This design was run with a modified .lib file in place of the original IHP SG13G2 PDK's. Gate delays, capacitances and power were changed (see the excerpt below), so these are not the results of the original IHP SG13G2. The PDK's .lef, .gds and wire RC files are unchanged.

File: src/rtl/ddr_rd_ctrl_if.sv
// Read-request / DDR native-port bundle between memInt, ddr_rd_ctrl and the DDR controller.
interface ddr_rd_ctrl_if #(
  parameter int unsigned ADDR_W = 32,
  parameter int unsigned DATA_W = 512
) ();

  // memInt side
  logic              ddr_rd;
  logic [ADDR_W-1:0] readAdd;
  logic              ddr_rd_valid;
  logic [DATA_W-1:0] ddr_rd_data;
  logic              ddr_rd_done;

  // DDR native command port
  logic              mem_cmd_valid;
  logic              mem_cmd_ready;
  logic [ADDR_W-1:0] mem_cmd_addr;
  logic [7:0]        mem_cmd_len;

  // DDR native read-data port (no backpressure)
  logic              mem_rdata_valid;
  logic [DATA_W-1:0] mem_rdata;
  logic              mem_rdata_last;

  logic              err;

  // Environment side: memInt requester plus DDR responder.
  modport master (
    output ddr_rd, readAdd, mem_cmd_ready, mem_rdata_valid, mem_rdata, mem_rdata_last,
    input  ddr_rd_valid, ddr_rd_data, ddr_rd_done, mem_cmd_valid, mem_cmd_addr, mem_cmd_len,
    input  err
  );

  // Read controller side.
  modport slave (
    input  ddr_rd, readAdd, mem_cmd_ready, mem_rdata_valid, mem_rdata, mem_rdata_last,
    output ddr_rd_valid, ddr_rd_data, ddr_rd_done, mem_cmd_valid, mem_cmd_addr, mem_cmd_len,
    output err
  );

endinterface

File: src/rtl/ddr_rd_ctrl.sv
// DDR read controller: turns a memInt read request into one fixed-length burst command,
// forwards the returned beats with one cycle of latency, flags the final beat, and
// guards against length violations, stray beats and a stalled response.
module ddr_rd_ctrl #(
  parameter int unsigned BURST_BEATS = 4,
  parameter int unsigned ADDR_W      = 32,
  parameter int unsigned DATA_W      = 512,
  parameter int unsigned TIMEOUT     = 1023
) (
  input logic          clk,
  input logic          rst,
  ddr_rd_ctrl_if.slave bus
);

  localparam int unsigned ToW = $clog2(TIMEOUT + 1);

  typedef enum logic [1:0] {StIdle, StCmd, StData, StDone} state_e;

  state_e            state_q, state_d;
  logic [ADDR_W-1:0] addr_q, addr_d;
  logic              cmd_valid_q, cmd_valid_d;
  logic [7:0]        beat_cnt_q, beat_cnt_d;
  logic [ToW-1:0]    to_cnt_q, to_cnt_d;
  logic              valid_q, valid_d;
  logic [DATA_W-1:0] data_q, data_d;
  logic              done_q, done_d;
  logic              err_q, err_d;

  logic is_last;
  logic timeout_hit;

  assign is_last     = (beat_cnt_q == 8'(BURST_BEATS - 1));
  assign timeout_hit = (to_cnt_q == ToW'(TIMEOUT - 1));

  // Next-state and registered-output computation for the whole controller.
  always_comb begin
    state_d     = state_q;
    addr_d      = addr_q;
    cmd_valid_d = cmd_valid_q;
    beat_cnt_d  = beat_cnt_q;
    to_cnt_d    = to_cnt_q;
    valid_d     = 1'b0;
    data_d      = data_q;
    done_d      = 1'b0;
    err_d       = err_q;

    unique case (state_q)
      StIdle: begin
        // No burst is outstanding, so any beat here is stray.
        if (bus.mem_rdata_valid) err_d = 1'b1;
        if (bus.ddr_rd) begin
          addr_d      = bus.readAdd & ~ADDR_W'(64'h3f);
          cmd_valid_d = 1'b1;
          state_d     = StCmd;
        end
      end

      StCmd: begin
        if (bus.mem_rdata_valid) err_d = 1'b1;
        if (bus.mem_cmd_ready) begin
          cmd_valid_d = 1'b0;
          beat_cnt_d  = '0;
          to_cnt_d    = '0;
          state_d     = StData;
        end
      end

      StData: begin
        to_cnt_d = to_cnt_q + 1'b1;
        // A final beat arriving on the timeout cycle still completes normally.
        if (timeout_hit && !(bus.mem_rdata_valid && is_last)) begin
          done_d  = 1'b1;
          err_d   = 1'b1;
          state_d = StDone;
        end else if (bus.mem_rdata_valid) begin
          valid_d    = 1'b1;
          data_d     = bus.mem_rdata;
          beat_cnt_d = beat_cnt_q + 1'b1;
          // The DDR's last flag is only cross-checked; our own count ends the burst.
          if (bus.mem_rdata_last != is_last) err_d = 1'b1;
          if (is_last) begin
            done_d  = 1'b1;
            state_d = StDone;
          end
        end
      end

      StDone: begin
        // ddr_rd is deliberately ignored for this one cycle.
        if (bus.mem_rdata_valid) err_d = 1'b1;
        state_d = StIdle;
      end

      default: state_d = StIdle;
    endcase
  end

  // State and output registers with synchronous active-low reset.
  always_ff @(posedge clk) begin
    if (!rst) begin
      state_q     <= StIdle;
      addr_q      <= '0;
      cmd_valid_q <= 1'b0;
      beat_cnt_q  <= '0;
      to_cnt_q    <= '0;
      valid_q     <= 1'b0;
      data_q      <= '0;
      done_q      <= 1'b0;
      err_q       <= 1'b0;
    end else begin
      state_q     <= state_d;
      addr_q      <= addr_d;
      cmd_valid_q <= cmd_valid_d;
      beat_cnt_q  <= beat_cnt_d;
      to_cnt_q    <= to_cnt_d;
      valid_q     <= valid_d;
      data_q      <= data_d;
      done_q      <= done_d;
      err_q       <= err_d;
    end
  end

  assign bus.mem_cmd_valid = cmd_valid_q;
  assign bus.mem_cmd_addr  = addr_q;
  assign bus.mem_cmd_len   = 8'(BURST_BEATS - 1);
  assign bus.ddr_rd_valid  = valid_q;
  assign bus.ddr_rd_data   = data_q;
  assign bus.ddr_rd_done   = done_q;
  assign bus.err           = err_q;

endmodule

File: src/flat_wrapper.sv
// flat-port wrapper written by rule: the top's interface ports become plain ports
module ddr_rd_ctrl_flat 
#(
  parameter int unsigned BURST_BEATS = 4,
  parameter int unsigned ADDR_W      = 32,
  parameter int unsigned DATA_W      = 512,
  parameter int unsigned TIMEOUT     = 1023
)
  (clk, rst, bus_ddr_rd, bus_readAdd, bus_mem_cmd_ready, bus_mem_rdata_valid, bus_mem_rdata, bus_mem_rdata_last, bus_ddr_rd_valid, bus_ddr_rd_data, bus_ddr_rd_done, bus_mem_cmd_valid, bus_mem_cmd_addr, bus_mem_cmd_len, bus_err);
  ddr_rd_ctrl_if #(.ADDR_W(ADDR_W), .DATA_W(DATA_W)) bus_i ();
  input logic clk;
  input logic rst;
  input wire logic [$bits(bus_i.ddr_rd)-1:0] bus_ddr_rd;
  input wire logic [$bits(bus_i.readAdd)-1:0] bus_readAdd;
  input wire logic [$bits(bus_i.mem_cmd_ready)-1:0] bus_mem_cmd_ready;
  input wire logic [$bits(bus_i.mem_rdata_valid)-1:0] bus_mem_rdata_valid;
  input wire logic [$bits(bus_i.mem_rdata)-1:0] bus_mem_rdata;
  input wire logic [$bits(bus_i.mem_rdata_last)-1:0] bus_mem_rdata_last;
  output wire logic [$bits(bus_i.ddr_rd_valid)-1:0] bus_ddr_rd_valid;
  output wire logic [$bits(bus_i.ddr_rd_data)-1:0] bus_ddr_rd_data;
  output wire logic [$bits(bus_i.ddr_rd_done)-1:0] bus_ddr_rd_done;
  output wire logic [$bits(bus_i.mem_cmd_valid)-1:0] bus_mem_cmd_valid;
  output wire logic [$bits(bus_i.mem_cmd_addr)-1:0] bus_mem_cmd_addr;
  output wire logic [$bits(bus_i.mem_cmd_len)-1:0] bus_mem_cmd_len;
  output wire logic [$bits(bus_i.err)-1:0] bus_err;
  assign bus_i.ddr_rd = bus_ddr_rd;
  assign bus_i.readAdd = bus_readAdd;
  assign bus_i.mem_cmd_ready = bus_mem_cmd_ready;
  assign bus_i.mem_rdata_valid = bus_mem_rdata_valid;
  assign bus_i.mem_rdata = bus_mem_rdata;
  assign bus_i.mem_rdata_last = bus_mem_rdata_last;
  assign bus_ddr_rd_valid = bus_i.ddr_rd_valid;
  assign bus_ddr_rd_data = bus_i.ddr_rd_data;
  assign bus_ddr_rd_done = bus_i.ddr_rd_done;
  assign bus_mem_cmd_valid = bus_i.mem_cmd_valid;
  assign bus_mem_cmd_addr = bus_i.mem_cmd_addr;
  assign bus_mem_cmd_len = bus_i.mem_cmd_len;
  assign bus_err = bus_i.err;
  ddr_rd_ctrl #(.BURST_BEATS(BURST_BEATS), .ADDR_W(ADDR_W), .DATA_W(DATA_W), .TIMEOUT(TIMEOUT)) u_core (.clk(clk), .rst(rst), .bus(bus_i));
endmodule
File: config.mk
export PLATFORM = ihp-sg13g2
export DESIGN_NAME = ddr_rd_ctrl_flat
export DESIGN_NICKNAME = d
export VERILOG_FILES = /design/src/rtl/ddr_rd_ctrl_if.sv /design/src/rtl/ddr_rd_ctrl.sv /design/src/flat_wrapper.sv
export SDC_FILE = /design/constraint.sdc
export NUM_CORES = 1
export LEC_CHECK = 0
export ABC_AREA = 1
export BUFFER_PORTS_ARGS = -buffer_cell sg13g2_buf_2
export CORE_ASPECT_RATIO = 0.5
export CORE_MARGIN = 22
export CORE_UTILIZATION = 40
export DETAILED_ROUTE_END_ITERATION = 10
export LIB_FILES = /design/modified/sg13g2_stdcell_typ_1p20V_25C.lib
export PLACE_DENSITY = 0.66
export RECOVER_POWER = 25
export SYNTH_ARGS = -nofsm -noshare
export SYNTH_HDL_FRONTEND = slang
export SYNTH_SLANG_ARGS = --single-unit
File: constraint.sdc
create_clock -name clk -period 4.12 [get_ports clk]
set_input_delay 0 -clock clk [delete_from_list [all_inputs] [get_ports clk]]
set_output_delay 0 -clock clk [all_outputs]
set_load 0.005 [all_outputs]
File: ihp-sg13g2_excerpts/config.mk
# Some lines of ihp-sg13g2/config.mk
# The design's config.mk overrides what is set with ?=.
export DONT_USE_CELLS += \
sg13g2_lgcp_1 \
sg13g2_sighold \
sg13g2_slgcp_1 \
sg13g2_dfrbp_2
export IO_PLACER_V ?= Metal2
export IO_PLACER_H ?= Metal3
export CORE_MARGIN ?= 17.5
export PLACE_DENSITY ?= 0.65
export MIN_ROUTING_LAYER    ?= Metal2
export MAX_ROUTING_LAYER    ?= Metal5
File: ihp-sg13g2_excerpts/tech.lef
# Some lines of ihp-sg13g2/lef/sg13g2_tech.lef
LAYER Metal2
  TYPE ROUTING ;
  DIRECTION VERTICAL ;
  PITCH 0.48 ;
  WIDTH 0.20 ;
END Metal2
LAYER Metal3
  TYPE ROUTING ;
  DIRECTION HORIZONTAL ;
  PITCH 0.42 ;
  WIDTH 0.20 ;
END Metal3
LAYER Metal4
  TYPE ROUTING ;
  DIRECTION VERTICAL ;
  PITCH 0.48 ;
  WIDTH 0.20 ;
END Metal4
LAYER Metal5
  TYPE ROUTING ;
  DIRECTION HORIZONTAL ;
  PITCH 0.42 ;
  WIDTH 0.20 ;
END Metal5
# Some lines of ihp-sg13g2/lef/sg13g2_stdcell.lef
SITE CoreSite
  CLASS CORE ;
  SIZE 0.48 BY 3.78 ;
END CoreSite
File: ihp-sg13g2_excerpts/setRC.tcl
# Some lines of ihp-sg13g2/setRC.tcl
# kohm/um and pF/um, for estimates until the routed wires are extracted.
set_layer_rc -layer Metal2 -resistance 2.53519E-03 -capacitance 1.69121E-04
set_layer_rc -layer Metal3 -resistance 1.54329E-03 -capacitance 1.82832E-04
set_layer_rc -layer Metal4 -resistance 6.31424E-04 -capacitance 1.66454E-04
set_layer_rc -layer Metal5 -resistance 6.84051E-04 -capacitance 8.57431E-05
set_wire_rc -signal -resistance 2.07259E-03 -capacitance 1.73072E-04
set_wire_rc -clock -resistance 2.48603E-03 -capacitance 1.44812E-04
File: ihp-sg13g2_excerpts/modified/cells.lib
/* modified .lib (not the original values) */
/* Excerpt of the modified library that the flow read. Cells: for some kinds of gate, the type with
   the most instances after synthesis (run 1). It also covers part of the worst setup path after
   layout (run 1). Delay tables are given for some arcs of that path, cut to the rows and columns
   near its slews and loads. Further tables are examples, with their first few index points only.
   Everything else is left out. */
/* /design/modified/sg13g2_stdcell_typ_1p20V_25C.lib (modified) */
library (sg13g2_stdcell_typ_1p20V_25C) {
  delay_model : table_lookup;
  capacitive_load_unit (1,pf);
  leakage_power_unit : "1pW";
  time_unit : "1ns";
  voltage_unit : "1V";
  input_threshold_pct_fall : 50;
  input_threshold_pct_rise : 50;
  nom_voltage : 1.2;
  output_threshold_pct_fall : 50;
  output_threshold_pct_rise : 50;
  slew_lower_threshold_pct_fall : 20;
  slew_lower_threshold_pct_rise : 20;
  slew_upper_threshold_pct_fall : 80;
  slew_upper_threshold_pct_rise : 80;
  power_lut_template (POWER_7x7ds1) {
    variable_1 : input_transition_time;
    variable_2 : total_output_net_capacitance;
  }
  lu_table_template (TIMING_DELAY_7x7ds1) {
    variable_1 : input_net_transition;
    variable_2 : total_output_net_capacitance;
  }
  power_lut_template (passive_POWER_7x1ds1) {
    variable_1 : input_transition_time;
  }
  cell (sg13g2_a21o_1) {
    area : 12.7008;
    cell_leakage_power : 193.121;
    pin (X) {
      direction : "output";
      function : "((A1*A2)+B1)";
      max_capacitance : 0.3;
      timing () {
        related_pin : "A1";
        timing_sense : positive_unate;
        timing_type : combinational;
        cell_rise (TIMING_DELAY_7x7ds1) {
          index_1 ("0.0186, 0.0966, 0.174");
          index_2 ("0.001, 0.0234");
          values ( \
            "0.113884, 0.213559", \
            "0.164467, 0.264317", \
            "0.200314, 0.301748" \
          );
        }
      }
    }
    pin (A1) {
      direction : "input";
      capacitance : 0.0034785;
    }
    pin (A2) {
      direction : "input";
      capacitance : 0.0035934;
    }
    pin (B1) {
      direction : "input";
      capacitance : 0.00336849;
    }
  }
  cell (sg13g2_buf_2) {
    area : 9.072;
    cell_leakage_power : 312.257;
    pin (X) {
      direction : "output";
      function : "A";
      max_capacitance : 0.6;
    }
    pin (A) {
      direction : "input";
      capacitance : 0.00364077;
    }
  }
  cell (sg13g2_dfrbpq_1) {
    area : 48.9888;
    cell_leakage_power : 561.568;
    pin (Q) {
      direction : "output";
      function : "IQ";
      max_capacitance : 0.3;
      timing () {
        related_pin : "CLK";
        timing_sense : non_unate;
        timing_type : rising_edge;
        cell_rise (TIMING_DELAY_7x7ds1) {
          index_1 ("0.0186, 0.0966");
          index_2 ("0.001, 0.0234");
          values ( \
            "0.204769, 0.290238", \
            "0.253987, 0.34021" \
          );
        }
      }
    }
    pin (CLK) {
      direction : "input";
      capacitance : 0.00304665;
      internal_power () {
        rise_power (passive_POWER_7x1ds1) {
          index_1 ("0.0186, 0.0966, 0.174");
          values ( \
            "0.00695948, 0.00671611, 0.00673275" \
          );
        }
      }
    }
    pin (D) {
      direction : "input";
      capacitance : 0.00156158;
    }
    pin (RESET_B) {
      direction : "input";
      capacitance : 0.00559533;
    }
    ff (IQ,IQN) {
      clear : "RESET_B'";
      clocked_on : "CLK";
      next_state : "D";
    }
  }
  cell (sg13g2_dlygate4sd3_1) {
    area : 16.3296;
    pin (X) {
      direction : "output";
      function : "A";
      max_capacitance : 0.3;
      timing () {
        related_pin : "A";
        timing_sense : positive_unate;
        timing_type : combinational;
        cell_rise (TIMING_DELAY_7x7ds1) {
          index_1 ("0.0186, 0.0966, 0.174");
          index_2 ("0.001, 0.0234");
          values ( \
            "0.310546, 0.38066", \
            "0.347102, 0.41725", \
            "0.374107, 0.44418" \
          );
        }
      }
    }
    pin (A) {
      direction : "input";
      capacitance : 0.00208743;
    }
  }
  cell (sg13g2_inv_1) {
    area : 5.4432;
    cell_leakage_power : 101.435;
    pin (Y) {
      direction : "output";
      function : "!(A)";
      max_capacitance : 0.3;
      internal_power () {
        related_pin : "A";
        rise_power (POWER_7x7ds1) {
          index_1 ("0.0186, 0.0966");
          index_2 ("0.001, 0.0234");
          values ( \
            "0.0012147, 0.00156202", \
            "0.00121434, 0.00136868" \
          );
        }
      }
    }
    pin (A) {
      direction : "input";
      capacitance : 0.00401443;
    }
  }
  cell (sg13g2_inv_8) {
    area : 18.144;
    pin (Y) {
      direction : "output";
      function : "!(A)";
      max_capacitance : 2.4;
      timing () {
        related_pin : "A";
        timing_sense : negative_unate;
        timing_type : combinational;
        cell_rise (TIMING_DELAY_7x7ds1) {
          index_1 ("0.3294, 0.6408");
          index_2 ("0.001, 0.1872");
          values ( \
            "0.036186, 0.174177", \
            "0.0428986, 0.235693" \
          );
        }
      }
    }
    pin (A) {
      direction : "input";
      capacitance : 0.031431;
    }
  }
  cell (sg13g2_nand2_2) {
    area : 10.8864;
    pin (Y) {
      direction : "output";
      function : "!(A*B)";
      max_capacitance : 0.6;
      timing () {
        related_pin : "B";
        timing_sense : negative_unate;
        timing_type : combinational;
        cell_rise (TIMING_DELAY_7x7ds1) {
          index_1 ("0.0966, 0.174");
          index_2 ("0.001, 0.0468");
          values ( \
            "0.0404813, 0.110808", \
            "0.0507955, 0.139478" \
          );
        }
      }
    }
    pin (A) {
      direction : "input";
      capacitance : 0.00570345;
    }
    pin (B) {
      direction : "input";
      capacitance : 0.00582739;
    }
  }
  cell (sg13g2_nand2b_1) {
    area : 9.072;
    cell_leakage_power : 150.483;
    pin (Y) {
      direction : "output";
      function : "!(!A_N*B)";
      max_capacitance : 0.3;
      internal_power () {
        related_pin : "B";
        rise_power (POWER_7x7ds1) {
          index_1 ("0.0186, 0.0966, 0.174");
          index_2 ("0.001, 0.0234, 0.039");
          values ( \
            "0.00169078, 0.00181749, 0.00179581", \
            "0.00157105, 0.00170833, 0.00172833", \
            "0.00167896, 0.0016584, 0.00168868" \
          );
        }
      }
    }
    pin (A_N) {
      direction : "input";
      capacitance : 0.00228702;
    }
    pin (B) {
      direction : "input";
      capacitance : 0.00308588;
    }
  }
  cell (sg13g2_nand3_1) {
    area : 9.072;
    pin (Y) {
      direction : "output";
      function : "!(A*B*C)";
      max_capacitance : 0.3;
      timing () {
        related_pin : "A";
        timing_sense : negative_unate;
        timing_type : combinational;
        cell_fall (TIMING_DELAY_7x7ds1) {
          index_1 ("0.0186, 0.0966");
          index_2 ("0.039, 0.0648, 0.108, 0.18");
          values ( \
            "0.226844, 0.354338, 0.567813, 0.923491", \
            "0.257859, 0.385657, 0.599306, 0.955421" \
          );
        }
      }
      timing () {
        related_pin : "B";
        timing_sense : negative_unate;
        timing_type : combinational;
        cell_fall (TIMING_DELAY_7x7ds1) {
          index_1 ("0.0186, 0.0966, 0.174");
          index_2 ("0.001, 0.0234");
          values ( \
            "0.0442513, 0.156574", \
            "0.0658197, 0.185144", \
            "0.0800426, 0.211327" \
          );
        }
      }
    }
    pin (A) {
      direction : "input";
      capacitance : 0.00293737;
    }
    pin (B) {
      direction : "input";
      capacitance : 0.00306968;
    }
    pin (C) {
      direction : "input";
      capacitance : 0.00303875;
    }
  }
  cell (sg13g2_nor2_2) {
    area : 10.8864;
    cell_leakage_power : 200.692;
    pin (Y) {
      direction : "output";
      function : "!(A+B)";
      max_capacitance : 0.3;
      timing () {
        related_pin : "A";
        timing_sense : negative_unate;
        timing_type : combinational;
        cell_rise (TIMING_DELAY_7x7ds1) {
          index_1 ("0.0186, 0.0966, 0.174");
          index_2 ("0.001, 0.0234, 0.039");
          values ( \
            "0.0496372, 0.133816, 0.190966", \
            "0.0790374, 0.172491, 0.230644", \
            "0.0939839, 0.20252, 0.264065" \
          );
        }
      }
    }
    pin (A) {
      direction : "input";
      capacitance : 0.00609349;
    }
    pin (B) {
      direction : "input";
      capacitance : 0.00588454;
    }
  }
  cell (sg13g2_o21ai_1) {
    area : 9.072;
    cell_leakage_power : 233.018;
    pin (Y) {
      direction : "output";
      function : "!((A1+A2)*B1)";
      max_capacitance : 0.3;
      timing () {
        related_pin : "A1";
        timing_sense : negative_unate;
        timing_type : combinational;
        cell_rise (TIMING_DELAY_7x7ds1) {
          index_1 ("0.0186, 0.0966, 0.174");
          index_2 ("0.001, 0.0234");
          values ( \
            "0.082215, 0.275061", \
            "0.117278, 0.314919", \
            "0.140077, 0.349031" \
          );
        }
      }
    }
    pin (A1) {
      direction : "input";
      capacitance : 0.00448416;
    }
    pin (A2) {
      direction : "input";
      capacitance : 0.004443;
    }
    pin (B1) {
      direction : "input";
      capacitance : 0.00426881;
    }
  }
  cell (sg13g2_or2_1) {
    area : 9.072;
    cell_leakage_power : 140.172;
    pin (X) {
      direction : "output";
      function : "(A+B)";
      max_capacitance : 0.3;
      timing () {
        related_pin : "A";
        timing_sense : positive_unate;
        timing_type : combinational;
        cell_rise (TIMING_DELAY_7x7ds1) {
          index_1 ("0.0186, 0.0966, 0.174");
          index_2 ("0.001, 0.0234, 0.039");
          values ( \
            "0.0586214, 0.127235, 0.172405", \
            "0.0972716, 0.166429, 0.211655", \
            "0.122197, 0.192259, 0.237441" \
          );
        }
      }
    }
    pin (A) {
      direction : "input";
      capacitance : 0.00291312;
    }
    pin (B) {
      direction : "input";
      capacitance : 0.0027106;
    }
  }
  cell (sg13g2_tiehi) {
    area : 7.2576;
    cell_leakage_power : 100.454;
    pin (L_HI) {
      direction : "output";
      function : "1";
    }
  }
}
(results with the modified .lib)
Cells and area after synthesis (run 1), for the excerpt's cell types
- cells by type (cell type ; number ; area of all instances (sq um)):
    nand2b_1 ; 625 ; 5670.0
    inv_1 ; 591 ; 3216.9
    nand3_1 ; 563 ; 5107.5
    dfrbpq_1 ; 562 ; 27531.7
    buf_2 ; 67 ; 607.8
    a21o_1 ; 5 ; 63.5
    nand2_2 ; 5 ; 54.4
    nor2_2 ; 4 ; 43.5
    o21ai_1 ; 3 ; 27.2
    inv_8 ; 1 ; 18.1
    or2_1 ; 1 ; 9.1
    tiehi ; 1 ; 7.3
    other types (11) ; 682 ; 10797.5
    all cells ; 3110 ; 53154.7

Worst setup path after layout (run 1), arc by arc
Loads are pin plus wire capacitance. Wire resistance can move a delay away from a plain table lookup.
- path kind: reg2reg
- launch clock arrival: 0.3343 ns
- arcs (cell type ; arc ; transitions ; input wire delay (ns) ; input transition (ns) ; output load (pF) ; cell delay (ns) ; output arrival (ns)):
    dfrbpq_1 ; CLK to Q ; rise to rise ; 0.0000 ; 0.0221 ; 0.0196 ; 0.2779 ; 0.6122
    nand2_2 ; A to Y ; rise to fall ; 0.0002 ; 0.1141 ; 0.0152 ; 0.0751 ; 0.6875
    nor2_2 ; A to Y ; fall to rise ; 0.0002 ; 0.0577 ; 0.0092 ; 0.0967 ; 0.7844
    nand3_1 ; B to Y ; rise to fall ; 0.0001 ; 0.0712 ; 0.0154 ; 0.1342 ; 0.9187
    nand2_2 ; B to Y ; fall to rise ; 0.0002 ; 0.1240 ; 0.0076 ; 0.0552 ; 0.9740
    nand3_1 ; A to Y ; rise to fall ; 0.0000 ; 0.0392 ; 0.0732 ; 0.4033 ; 1.3774
    inv_8 ; A to Y ; fall to rise ; 0.0009 ; 0.5040 ; 0.0855 ; 0.1151 ; 1.4933
    buf_1 ; A to X ; rise to rise ; 0.0003 ; 0.1060 ; 0.0486 ; 0.1994 ; 1.6930
    buf_1 ; A to X ; rise to rise ; 0.0003 ; 0.1824 ; 0.0546 ; 0.2331 ; 1.9264
    buf_1 ; A to X ; rise to rise ; 0.0009 ; 0.2042 ; 0.0626 ; 0.2569 ; 2.1841
    buf_1 ; A to X ; rise to rise ; 0.0003 ; 0.2330 ; 0.0539 ; 0.2406 ; 2.4250
    nand2b_2 ; B to Y ; rise to fall ; 0.0006 ; 0.2019 ; 0.0139 ; 0.0880 ; 2.5136
    nand3_1 ; A to Y ; fall to rise ; 0.0004 ; 0.0662 ; 0.0033 ; 0.0396 ; 2.5536
    dlygate4sd3_1 ; A to X ; rise to rise ; 0.0000 ; 0.0380 ; 0.0056 ; 0.3339 ; 2.8875
    inv_1 ; A to Y ; rise to fall ; 0.0000 ; 0.0391 ; 0.0037 ; 0.0264 ; 2.9140
- data arrival time: 2.9140 ns
- required time: 4.3038 ns
- path slack: 1.3899 ns

(results with the modified .lib)
==> Flow_metrics.wiki, run 1 <==
{| class="wikitable"
! Metric !! Value
|-
| Summed instance area of the synthesized netlist || 53200 um^2
|-
| Initial antenna violation count || 0
|-
| Iteration count of the initial detailed-routing pass || 5
|-
| Critical path class || reg -> reg
|-
| Worst clock skew || between 0.02 and 0.025 ns
|-
| Final HPWL DP || roughly 150000 um
|-
| Arr. time, crit path || ~2.9 ns
|-
| Worst min-delay path category || in -> reg
|-
| Overall power consumption || around 12000 uW
|-
| Vias in the first global route || 28900
|-
| Slew at the pin closest to its max-slew limit || 0.504 ns
|-
| Floorplan core area || ~130000 um^2
|-
| H-Tree Depth || 4
|-
| Die outline width || around 560 um
|-
| Tap Count || 0
|-
| PostCTS Resize Cnt || 0
|-
| Fraction of the yosys area taken by sequential cells || between 50% and 60%
|-
| Register clock-pin slew on the reported worst setup and hold paths || around 0.020 ns
|-
| Initial cell density of the core || approximately 40%
|-
| Number of pins exceeding their max-slew limit in the final report || 0
|-
| Unique masters post-synth || 23
|-
| Non-filler instance count after layout || between 5000 and 6000
|-
| Fmax achieved || 366 MHz
|-
| Endpoint class of the critical path || flop
|-
| Placed instance count || roughly 4800
|-
| RD Place Congestion || between 0.5 and 0.6
|-
| Largest net degree at the start of global routing || 17
|-
| Run status || complete, but fails checks
|-
| Leak || around 6.6 uW
|-
| Die outline height || a little over 300 um
|-
| Per-cell via count in the routed design || 5.35
|-
| Power density over the cells || approximately 160 nW/um^2
|-
| Number of vias in the routed layout || 29400
|-
| Crit Path Max Fanout || 8
|-
| Inserted Clock Buffers || just under 90
|-
| Overall overflow remaining after global route || 0
|-
| Count of input and output buffers || roughly 1100
|-
| Source-to-sink clock delay at the later pin of the worst-skew pair || 0.36 ns
|-
| Quantity of hold-fixing buffers added after cts || 561
|-
| Setup repair after global routing missed its margin || false
|-
| Maximum vdd drop || ~0.0032 V
|-
| Net count, final || just over 6000
|-
| Count of synthesis-stage warnings from yosys || 1
|-
| Gate count after technology mapping || a little over 3000
|-
| Clock tree from TritonCTS || done
|-
| Buffer levels on the longest clock path || 3
|-
| Post-CTS Setup Bufs || 0
|-
| Most used cells in the layout excluding fill and tap cells || sg13g2_buf_2, sg13g2_nand2b_1, sg13g2_inv_1
|-
| Period Utilization, post-route || around two thirds
|-
| Crit path launch type || flop
|-
| Post-route core utilization || 59.1%
|-
| Number of max-cap violations || 0
|-
| Die outline area || approximately 170000 um^2
|-
| Setup total negative slack || 0 ns
|-
| Start point of the worst min-delay path || rst
|-
| I/O pin count || 1106
|-
| Final-report setup violation count || 0
|-
| Crit path from || u_core.beat_cnt_q[0]$_SDFFE_PN0P_
|-
| Required @ worst endpoint || about 4.3 ns
|-
| Count of state elements after synthesis || roughly 560
|-
| Mean Syn Cell Area || about 17 um^2
|-
| Number of placement rows || a little under 70
|-
| Clock period minus worst slack || around 2.7 ns
|-
| Area Growth Syn to Fin || 47.1%
|-
| Clock root buffer master || sg13g2_buf_16
|-
| Antenna cell count || 0
|-
| Hold Vio Cnt, Final || 0
|-
| Fraction of layout instances using a drive strength above 1 || 25.6%
|-
| Violated checks || fanout limit
|-
| Wire length of the first global-routing pass || ~260000 um
|-
| Post-detailed-route wirelength per cell || about 34 um
|-
| Most common cell after layout, fill and taps aside || sg13g2_buf_2
|-
| Pins over their fanout limit || 1
|-
| ANT nets after route || 0
|-
| Worst reg2reg startpoint || u_core.beat_cnt_q[0]$_SDFFE_PN0P_
|-
| Sink count of the clock tree || between 500 and 600
|-
| Final Routed Wirelength || approximately 190000 um
|-
| Slew Limit Headroom || 79.9%
|-
| GRT Util Overall || about 14%
|-
| Starting DRT DRC Count || ~2700
|-
| Drt drc || 0
|}
[metal layers]
metal,vias to the layer above,GRT usage [%],routed length [um]
Metal1,13900,-,-
Metal2,14000,37.1,105000
Metal3,1458,18.9,69200
Metal4,18,1.82,15000
Metal5,-,0.00399,216
[stage by stage]
stage / worst slack, ns / area [um^2] / hold slack (ns)
3_5_place_dp: 1.55 / 65100 / 0.211
5_1_grt: 1.15 / 78200 / 0.0532
6_report: 1.39 / 78200 / 0.154
4_1_cts: 1.37 / 78700 / 0.0675
3_3_place_gp: 1.57 / 65100 / 0.208
2_1_floorplan: 2.81 / 57300 / 0.149
[cells in the mapped netlist, drive strengths merged]
| cell type | instances | share of area, % |
|---|---|---|
| inv | 597 | 6.2 |
| nor2 | 5 | 0.096 |
| buf | 201 | 7.5 |
| tiehi | 1 | 0.014 |
| dfrbpq | 562 | 52 |
| a21o | 5 | 0.12 |
| nand4 | 3 | 0.061 |
| nand3b | 1 | 0.024 |
| nand3 | 563 | 9.6 |
| or2 | 1 | 0.017 |
| nand2 | 73 | 1.0 |
| o21ai | 3 | 0.051 |
| tielo | 1 | 0.014 |
| nand2b | 1094 | 23 |
[sequential cells by signal, indices dropped and copies added (netlist names)]
signal / cells
u_core.bus.ddr_rd_data: 512
u_core.to_cnt_q: 10
u_core.bus.ddr_rd_valid: 1
u_core.bus.mem_cmd_valid: 1
u_core.bus.mem_cmd_addr: 26
u_core.beat_cnt_q: 8
u_core.bus.ddr_rd_done: 1
u_core.bus.err: 1
u_core.state_q: 2
[report_power, final]
part	switching [uW]	total, uW	internal, uW
Clock	2120	5510	3390
Combinational	885	1790	908
Sequential	127	5060	4930
[final timing paths]
path / slack [ns] / depth (start not counted) / endpoint
worst min-delay path: 0.15 / 5 / u_core.bus.ddr_rd_data[411]$_SDFFE_PN0P_
worst max-delay path: 1.39 / 14 / u_core.bus.ddr_rd_data[360]$_SDFFE_PN0P_
worst max register to register: 1.39 / 14 / u_core.bus.ddr_rd_data[360]$_SDFFE_PN0P_
worst min register to register: 0.39 / 3 / u_core.to_cnt_q[8]$_SDFFE_PN0P_
[layout make-up]
type	count	area, um^2
Sequential cell	562	27500
Fill cell	6927	54200
Inverter	597	3270
Multi-Input combinational cell	1748	18300
Timing Repair Buffer	1912	20500
Clock buffer	97	4400
Clock inverter	1	10.9
Tie cell	576	4180
[cell families after synthesis]
kind of cell | synth area share, %
flops | 51.8
other cells | 0.0273
simple gates | 34.3
compound gates | 0.171
buf+inv | 13.7
[worst max-delay path, stage by stage, from the launching register on]
cell	delay, ns
sg13g2_dfrbpq_1	0.28
sg13g2_nand2_2	0.08
sg13g2_nor2_2	0.10
sg13g2_nand3_1	0.13
sg13g2_nand2_2	0.06
sg13g2_nand3_1	0.40
sg13g2_inv_8	0.12
sg13g2_buf_1	0.20
sg13g2_buf_1	0.23
sg13g2_buf_1	0.26
sg13g2_buf_1	0.24
sg13g2_nand2b_2	0.09
sg13g2_nand3_1	0.04
sg13g2_dlygate4sd3_1	0.33
sg13g2_inv_1	0.03
No activity file was read; power rests on OpenSTA's default activity.
==> run 2, diff against run 1 <==
Settings changed: PLACE_DENSITY 0.66 to 0.69.
Clock period 4.12 ns to 2.38 ns, I/O delays scaled along.
(results with the modified .lib)
==> run 2 against run 1 <==
Against the previous run: die area is the same; the run still ends with fanout limit unresolved; clock skew down 0.0024 ns; highest routed layer unchanged; critical endpoint is now u_core.bus.ddr_rd_data[442]$_SDFFE_PN0P_; combinational power up 78%; sequential cell count did not move.
==> Flow_metrics.wiki, run 2 (synthesis gave the netlist of run 1 again) <==
{| class="wikitable"
! Metric !! Value
|-
| Run status || complete, but fails checks
|-
| Violated checks || fanout limit
|-
| Number of pins exceeding their max-slew limit in the final report || 0 (unchanged)
|-
| Worst min-delay path category || in -> reg
|-
| Per-cell via count in the routed design || 5.45 (+2.0%)
|-
| Inserted Clock Buffers || 88 (unchanged)
|-
| Slew Limit Headroom || 88.5% (+8.6 points)
|-
| Area Growth Syn to Fin || 47.7%
|-
| Count of input and output buffers || 1085 (unchanged)
|-
| Overall power consumption || 21500 uW (+74%)
|-
| Start point of the worst min-delay path || bus_ddr_rd
|-
| I/O pin count || 1106 (unchanged)
|-
| Drt drc || 0 (unchanged)
|-
| Clock tree from TritonCTS || done
|-
| Post-detailed-route wirelength per cell || 35.7 um (+3.5%)
|-
| Power density over the cells || 274 nW/um^2 (+73%)
|-
| Floorplan core area || 132000 um^2 (unchanged)
|-
| PostCTS Resize Cnt || 0 (unchanged)
|-
| Number of max-cap violations || 0 (unchanged)
|-
| Antenna cell count || 0 (unchanged)
|-
| Required @ worst endpoint || 2.59 ns (-1.71 ns)
|-
| Post-CTS Setup Bufs || 0 (unchanged)
|-
| CP max stage delay || 0.34 ns (-0.06 ns)
|-
| Quantity of hold-fixing buffers added after cts || 553 (-1.4%)
|-
| Die outline height || 302 um (unchanged)
|-
| Starting DRT DRC Count || 2948 (+8.5%)
|-
| Number of vias in the routed layout || 30100 (+2.6%)
|-
| Fraction of layout instances using a drive strength above 1 || 25.8% (+0.16 points)
|-
| Endpoint class of the critical path || flop
|-
| Hold Vio Cnt, Final || 0 (unchanged)
|-
| Sink count of the clock tree || 562 (unchanged)
|-
| GRT Util Overall || 14.5% (+0.56 points)
|-
| Initial cell density of the core || 40.2% (unchanged)
|-
| Pins over their fanout limit || 1 (unchanged)
|-
| Buffer levels on the longest clock path || 3 (unchanged)
|-
| Period Utilization, post-route || 92.1% (+26 points)
|-
| Hold Slack || 0.116 ns (-0.0379 ns)
|-
| Post-route core utilization || 59.3% (+0.23 points)
|-
| Maximum vdd drop || 0.0180 V (+460%)
|-
| Wire length of the first global-routing pass || 265000 um (+3.5%)
|-
| Iteration count of the initial detailed-routing pass || 4 (-1)
|-
| Non-filler instance count after layout || 5524 (+0.56%)
|-
| Setup repair after global routing missed its margin || false
|-
| Worst-path cell with the longest stage delay || sg13g2_dlygate4sd3_1
|-
| Fill count || 6722 (-3.0%)
|-
| Source-to-sink clock delay at the later pin of the worst-skew pair || 0.35 ns (about the same)
|-
| Worst reg2reg startpoint || u_core.beat_cnt_q[6]$_SDFFE_PN0P_
|-
| Critical path class || reg -> reg
|-
| Clock root buffer master || sg13g2_buf_16
|-
| Net count, final || 6066 (+0.51%)
|-
| Fmax achieved || 456 MHz (+25%)
|-
| Leak || 6.66 uW (+0.69%)
|-
| Most used cells in the layout excluding fill and tap cells || sg13g2_buf_2, sg13g2_nand2b_1, sg13g2_inv_1
|-
| Tap Count || 0 (unchanged)
|-
| Die outline width || 560 um (unchanged)
|-
| Die outline area || 169000 um^2 (unchanged)
|-
| Final-report setup violation count || 0 (unchanged)
|-
| Vias in the first global route || 29300 (+1.3%)
|-
| Critical Path, Cell by Cell || inv_1 > nand2_2 > nor2_2 > nand3_1 > nand2_2 > nand3_1 > inv_8 > buf_8 > buf_1 > buf_1 > buf_1 > nand2b_1 > nand3_1 > dlygate4sd3_1 > inv_1
|-
| Largest net degree at the start of global routing || 17 (unchanged)
|-
| Crit path launch type || flop
|-
| Final HPWL DP || 155000 um (+3.0%)
|-
| Clock period minus worst slack || 2.19 ns (-0.539 ns)
|-
| Overall overflow remaining after global route || 0 (unchanged)
|-
| Largest register FFs || 512 (unchanged)
|-
| H-Tree Depth || 4 (unchanged)
|-
| Placed instance count || 4872 (+0.79%)
|-
| Arr. time, crit path || 2.40 ns (-0.51 ns)
|-
| Worst clock skew || 0.0221 ns (-0.00242 ns)
|-
| Register clock-pin slew on the reported worst setup and hold paths || 0.02 ns (about the same)
|-
| RD Place Congestion || 0.575 (+4.7%)
|-
| ANT nets after route || 0 (unchanged)
|-
| Crit path from || u_core.beat_cnt_q[6]$_SDFFE_PN0P_
|-
| Initial antenna violation count || 0 (unchanged)
|-
| Slew at the pin closest to its max-slew limit || 0.288 ns (-0.216 ns)
|-
| Crit Path Max Fanout || 8 (unchanged)
|-
| Setup total negative slack || 0 ns (unchanged)
|-
| Most common cell after layout, fill and taps aside || sg13g2_buf_2
|-
| Final Routed Wirelength || 197000 um (+4.1%)
|-
| Number of placement rows || 68 (unchanged)
|}
-- run 2: cell types whose count changed in the layout (fill, tap and decap cells not counted) --
cell,change
sg13g2_buf_1,+21
sg13g2_buf_2,+9
sg13g2_buf_8,+7
sg13g2_dlygate4sd3_1,-7
sg13g2_buf_4,+1
-- run 2: through the flow --
stage               setup WS, ns  area, um^2
finish                     0.189       78500
global route              0.0856       78500
CTS                        0.220       78900
detailed placement         0.459       65500
global placement           0.490       65500
floorplan                   1.07       57300
-- run 2: where the power goes --
part / internal (uW) / switching (uW)
registers: 8530 / 234
logic: 1600 / 1580
clock network: 5870 / 3670
total: 16000 / 5490
-- run 2: worst paths after layout --
kind                            slack, ns  depth (start not counted)                                        to
worst min register to register       0.39                          3           u_core.to_cnt_q[2]$_SDFFE_PN0P_
worst min-delay path                 0.12                          9            u_core.state_q[0]$_SDFFE_PN0P_
worst max-delay path                 0.19                         15  u_core.bus.ddr_rd_data[442]$_SDFFE_PN0P_
worst max register to register       0.19                         15  u_core.bus.ddr_rd_data[442]$_SDFFE_PN0P_
-- run 2: cell type report --
type | instances | area (um^2) | share of cell area (%)
sequential | 562 | 27500 | 35.1
timing repair buffer | 1943 | 20800 | 26.5
multi-input combinational | 1748 | 18300 | 23.4
clock buffer | 97 | 4400 | 5.61
tie | 576 | 4180 | 5.33
inverter | 597 | 3270 | 4.17
clock inverter | 1 | 10.9 | 0.0139
-- run 2: critical path: cells and delay by family, from the launching register on --
family / cells / cell delay [ns]
buffers and inverters: 8 / 1.14
DFF: 1 / 0.26
and+or+nand+nor: 7 / 0.66
-- run 2: layer usage --
layer / GRT usage (%) / wire, um / up-vias
Metal5: 0 / 224 / -
Metal4: 2.95 / 19900 / 28
Metal3: 20.1 / 73700 / 1836
Metal2: 37.0 / 103000 / 14300
Metal1: - / - / 14000
==> run 3, diff against run 2 <==
Clock period 2.38 ns to 1.95 ns, I/O delays scaled along.
(results with the modified .lib)
==> run 3 against run 2 <==
Against the previous run: the run still ends with fanout limit unresolved; global-route usage up 0.061 points; wire length rose by 0.33%; total power rose by 22%; clock power is 23% higher; via count fell by 0.18%; cell area rose by 0.18%; first-iteration DRC count up 8.6%; combinational power is 22% higher.
==> Flow_metrics.wiki, run 3 (synthesis gave the netlist of run 1 again) <==
{| class="wikitable"
! Metric !! Value
|-
| Run status || complete, but fails checks
|-
| Violated checks || fanout limit
|-
| Share of total power in sequential cells || 40.7% (about the same)
|-
| Arr. time, crit path || 2.04 ns (-0.36 ns)
|-
| Register clock-pin slew on the reported worst setup and hold paths || 0.02 ns (about the same)
|-
| Overall overflow remaining after global route || 0 (unchanged)
|-
| Area Growth Syn to Fin || 47.9%
|-
| Most used cells in the layout excluding fill and tap cells || sg13g2_buf_2, sg13g2_nand2b_1, sg13g2_inv_1
|-
| Die outline area || 169000 um^2 (unchanged)
|-
| Worst reg2reg startpoint || u_core.beat_cnt_q[3]$_SDFFE_PN0P_
|-
| Crit path from || u_core.beat_cnt_q[3]$_SDFFE_PN0P_
|-
| Antenna cell count || 0 (unchanged)
|-
| Initial cell density of the core || 40.2% (unchanged)
|-
| Highest metal used || Metal5
|-
| Clock share of power || 44.4% (about the same)
|-
| Vias in the first global route || 29300 (+0.021%)
|-
| Number of placement rows || 68 (unchanged)
|-
| Fraction of power spent switching nets || 25.6% (+0.036 points)
|-
| Pins over their fanout limit || 1 (unchanged)
|-
| Endpoint of the worst setup timing path || u_core.bus.ddr_rd_data[441]$_SDFFE_PN0P_
|-
| Largest register FFs || 512 (unchanged)
|-
| Number of vias in the routed layout || 30100 (-0.18%)
|-
| Number of max-cap violations || 0 (unchanged)
|-
| Placement-stage worst setup slack || 0.0747 ns (-0.385 ns)
|-
| Slew Limit Headroom || 88.3% (-0.19 points)
|-
| Sink count of the clock tree || 562 (unchanged)
|-
| Setup total negative slack || 0 ns (unchanged)
|-
| Critical path class || reg -> reg
|-
| Start point of the worst min-delay path || bus_mem_rdata[457]
|-
| Die outline height || 302 um (unchanged)
|-
| Worst path setup slack after routing || 0.115 ns (-0.0736 ns)
|-
| Fraction of layout instances using a drive strength above 1 || 26.2% (+0.48 points)
|-
| RD Place Congestion || 0.607 (+5.7%)
|-
| Proportion of power drawn by combinational gates || 14.8% (about the same)
|-
| Register-to-register setup slack || 0.12 ns (-0.07 ns)
|-
| Worst r2r path cells || 14 (-1)
|-
| Clock tree from TritonCTS || done
|-
| Floorplan core area || 132000 um^2 (unchanged)
|-
| Wire length of the first global-routing pass || 266000 um (+0.33%)
|-
| Worst clock skew || 0.0138 ns (-0.00834 ns)
|-
| Iteration count of the initial detailed-routing pass || 5 (+1)
|-
| Tap Count || 0 (unchanged)
|-
| Count of input and output buffers || 1085 (unchanged)
|-
| Final HPWL DP || 155000 um (-0.11%)
|-
| Hold Vio Cnt, Final || 0 (unchanged)
|-
| Post-detailed-route wirelength per cell || 35.7 um (+0.17%)
|-
| Total length of routed Metal4 wires || 20600 um (+3.2%)
|-
| Length of routed wiring on Metal2 || 103000 um (-0.26%)
|-
| Internal Dissipation || 19500 uW (+22%)
|-
| Metal3 WL || 74000 um (+0.44%)
|-
| Initial antenna violation count || 0 (unchanged)
|-
| Largest net degree at the start of global routing || 17 (unchanged)
|-
| Maximum vdd drop || 0.0212 V (+18%)
|-
| Power dissipated by switching net loads || 6710 uW (+22%)
|-
| ANT nets after route || 0 (unchanged)
|-
| End of the worst register-to-register path || u_core.bus.ddr_rd_data[441]$_SDFFE_PN0P_
|-
| Starting DRT DRC Count || 3202 (+8.6%)
|-
| Clock period minus worst slack || 1.83 ns (-0.356 ns)
|-
| Endpoint class of the critical path || flop
|-
| Crit Path Max Fanout || 8 (unchanged)
|-
| Final Routed Wirelength || 198000 um (+0.33%)
|-
| Fill count || 6773 (+0.76%)
|-
| I/O pin count || 1106 (unchanged)
|-
| Buffer levels on the longest clock path || 3 (unchanged)
|-
| Drt drc || 0 (unchanged)
|-
| Power density over the cells || 334 nW/um^2 (+22%)
|-
| Net count, final || 6075 (+0.15%)
|-
| Leak || 6.63 uW (-0.52%)
|-
| H-Tree Depth || 4 (unchanged)
|-
| Setup repair after global routing missed its margin || false
|-
| Worst min-delay path category || in -> reg
|-
| Period Utilization, post-route || 94.1% (+2.0 points)
|-
| Die outline width || 560 um (unchanged)
|-
| Number of pins exceeding their max-slew limit in the final report || 0 (unchanged)
|-
| GRT Util Overall || 14.5% (+0.061 points)
|-
| Fmax achieved || 545 MHz (+19%)
|-
| Most common cell after layout, fill and taps aside || sg13g2_buf_2
|-
| Final-report setup violation count || 0 (unchanged)
|-
| Clock root buffer master || sg13g2_buf_16
|-
| Slew at the pin closest to its max-slew limit || 0.293 ns (+0.00488 ns)
|-
| Crit path launch type || flop
|-
| Required @ worst endpoint || 2.15 ns (-0.44 ns)
|-
| Source-to-sink clock delay at the later pin of the worst-skew pair || 0.34 ns (about the same)
|-
| Inserted Clock Buffers || 88 (unchanged)
|-
| Per-cell via count in the routed design || 5.43 (-0.34%)
|}
run 3: changes by cell type in the layout (fill, tap and decap cells not counted), sizes merged:
cell and delta:
buf +15, dlygate4sd3 -6
run 3: through the flow:
| step | utilization, % | power [uW] | hold WS (ns) | instances | area [um^2] |
|---|---|---|---|---|---|
| 6_report | 59.4 | 26200 | 0.0787 | 5533 | 78600 |
| 3_5_place_dp | 49.7 | 13800 | 0.212 | 4886 | 65700 |
| 3_3_place_gp | 49.6 | 13700 | 0.210 | 4884 | 65700 |
| 2_1_floorplan | - | 12500 | 0.149 | 3684 | 57300 |
| 4_1_cts | 59.7 | 26100 | 0.0143 | 5532 | 79100 |
| 5_1_grt | 59.4 | 26900 | 0.0262 | 5533 | 78600 |
run 3: per-layer routing:
layer / track usage [%] / vias to the layer above
Metal5: 0 / -
Metal4: 3.04 / 22
Metal3: 20.3 / 1879
Metal2: 36.9 / 14100
Metal1: - / 14000
run 3: cell type report:
cell class              instances  area [um^2]  area share, %
repair buffers               1952        20900           26.6
flip-flops and latches        562        27500           35.0
clock buffers                  97         4400           5.60
clock inverters                 1         10.9         0.0138
tie cells                     576         4180           5.32
inverters                     597         3270           4.16
multi-input cells            1748        18300           23.3
run 3: power by group through the flow:
stage                     sequential [uW]  clock (uW)  combinational, uW
after floorplan                     10700           0               1810
final                               10700       11700               3890
after global routing                10700       12000               4170
after CTS                           10700       11600               3830
after detailed placement            10800           0               3050
after global placement              10700           0               3020
run 3: how the worst min path moves through the flow:
stage	endpoint	slack, ns	cells after the start
global route	u_core.bus.ddr_rd_data[457]$_SDFFE_PN0P_	0.03	4
floorplan	u_core.bus.ddr_rd_data[439]$_SDFFE_PN0P_	0.15	3
detailed placement	u_core.bus.ddr_rd_data[439]$_SDFFE_PN0P_	0.21	4
finish	u_core.bus.ddr_rd_data[457]$_SDFFE_PN0P_	0.08	4
global placement	u_core.bus.ddr_rd_data[439]$_SDFFE_PN0P_	0.21	4
CTS	u_core.bus.ddr_rd_data[457]$_SDFFE_PN0P_	0.01	4
run 3: what timing repair did:
item | 4_1_cts | 5_1_grt
hold buffers | 548 | 0
endpoints found under the setup margin | 0 | 41
gates resized for setup | 0 | 3
hold endpoints to repair | 542 | 0
setup buffers | 0 | 1
run 3: worst max-delay path, cell delays in order (launching register included):
cell and delay (ns):
sg13g2_dfrbpq_1 0.26, sg13g2_inv_1 0.07, sg13g2_nand2_2 0.05, sg13g2_nor2_2 0.07
sg13g2_nand3_1 0.13, sg13g2_nand2_2 0.05, sg13g2_nand3_1 0.08, sg13g2_buf_4 0.10
sg13g2_buf_16 0.07, sg13g2_buf_2 0.13, sg13g2_buf_1 0.14, sg13g2_nand2b_1 0.06
sg13g2_nand3_1 0.08, sg13g2_dlygate4sd3_1 0.37, sg13g2_inv_1 0.03
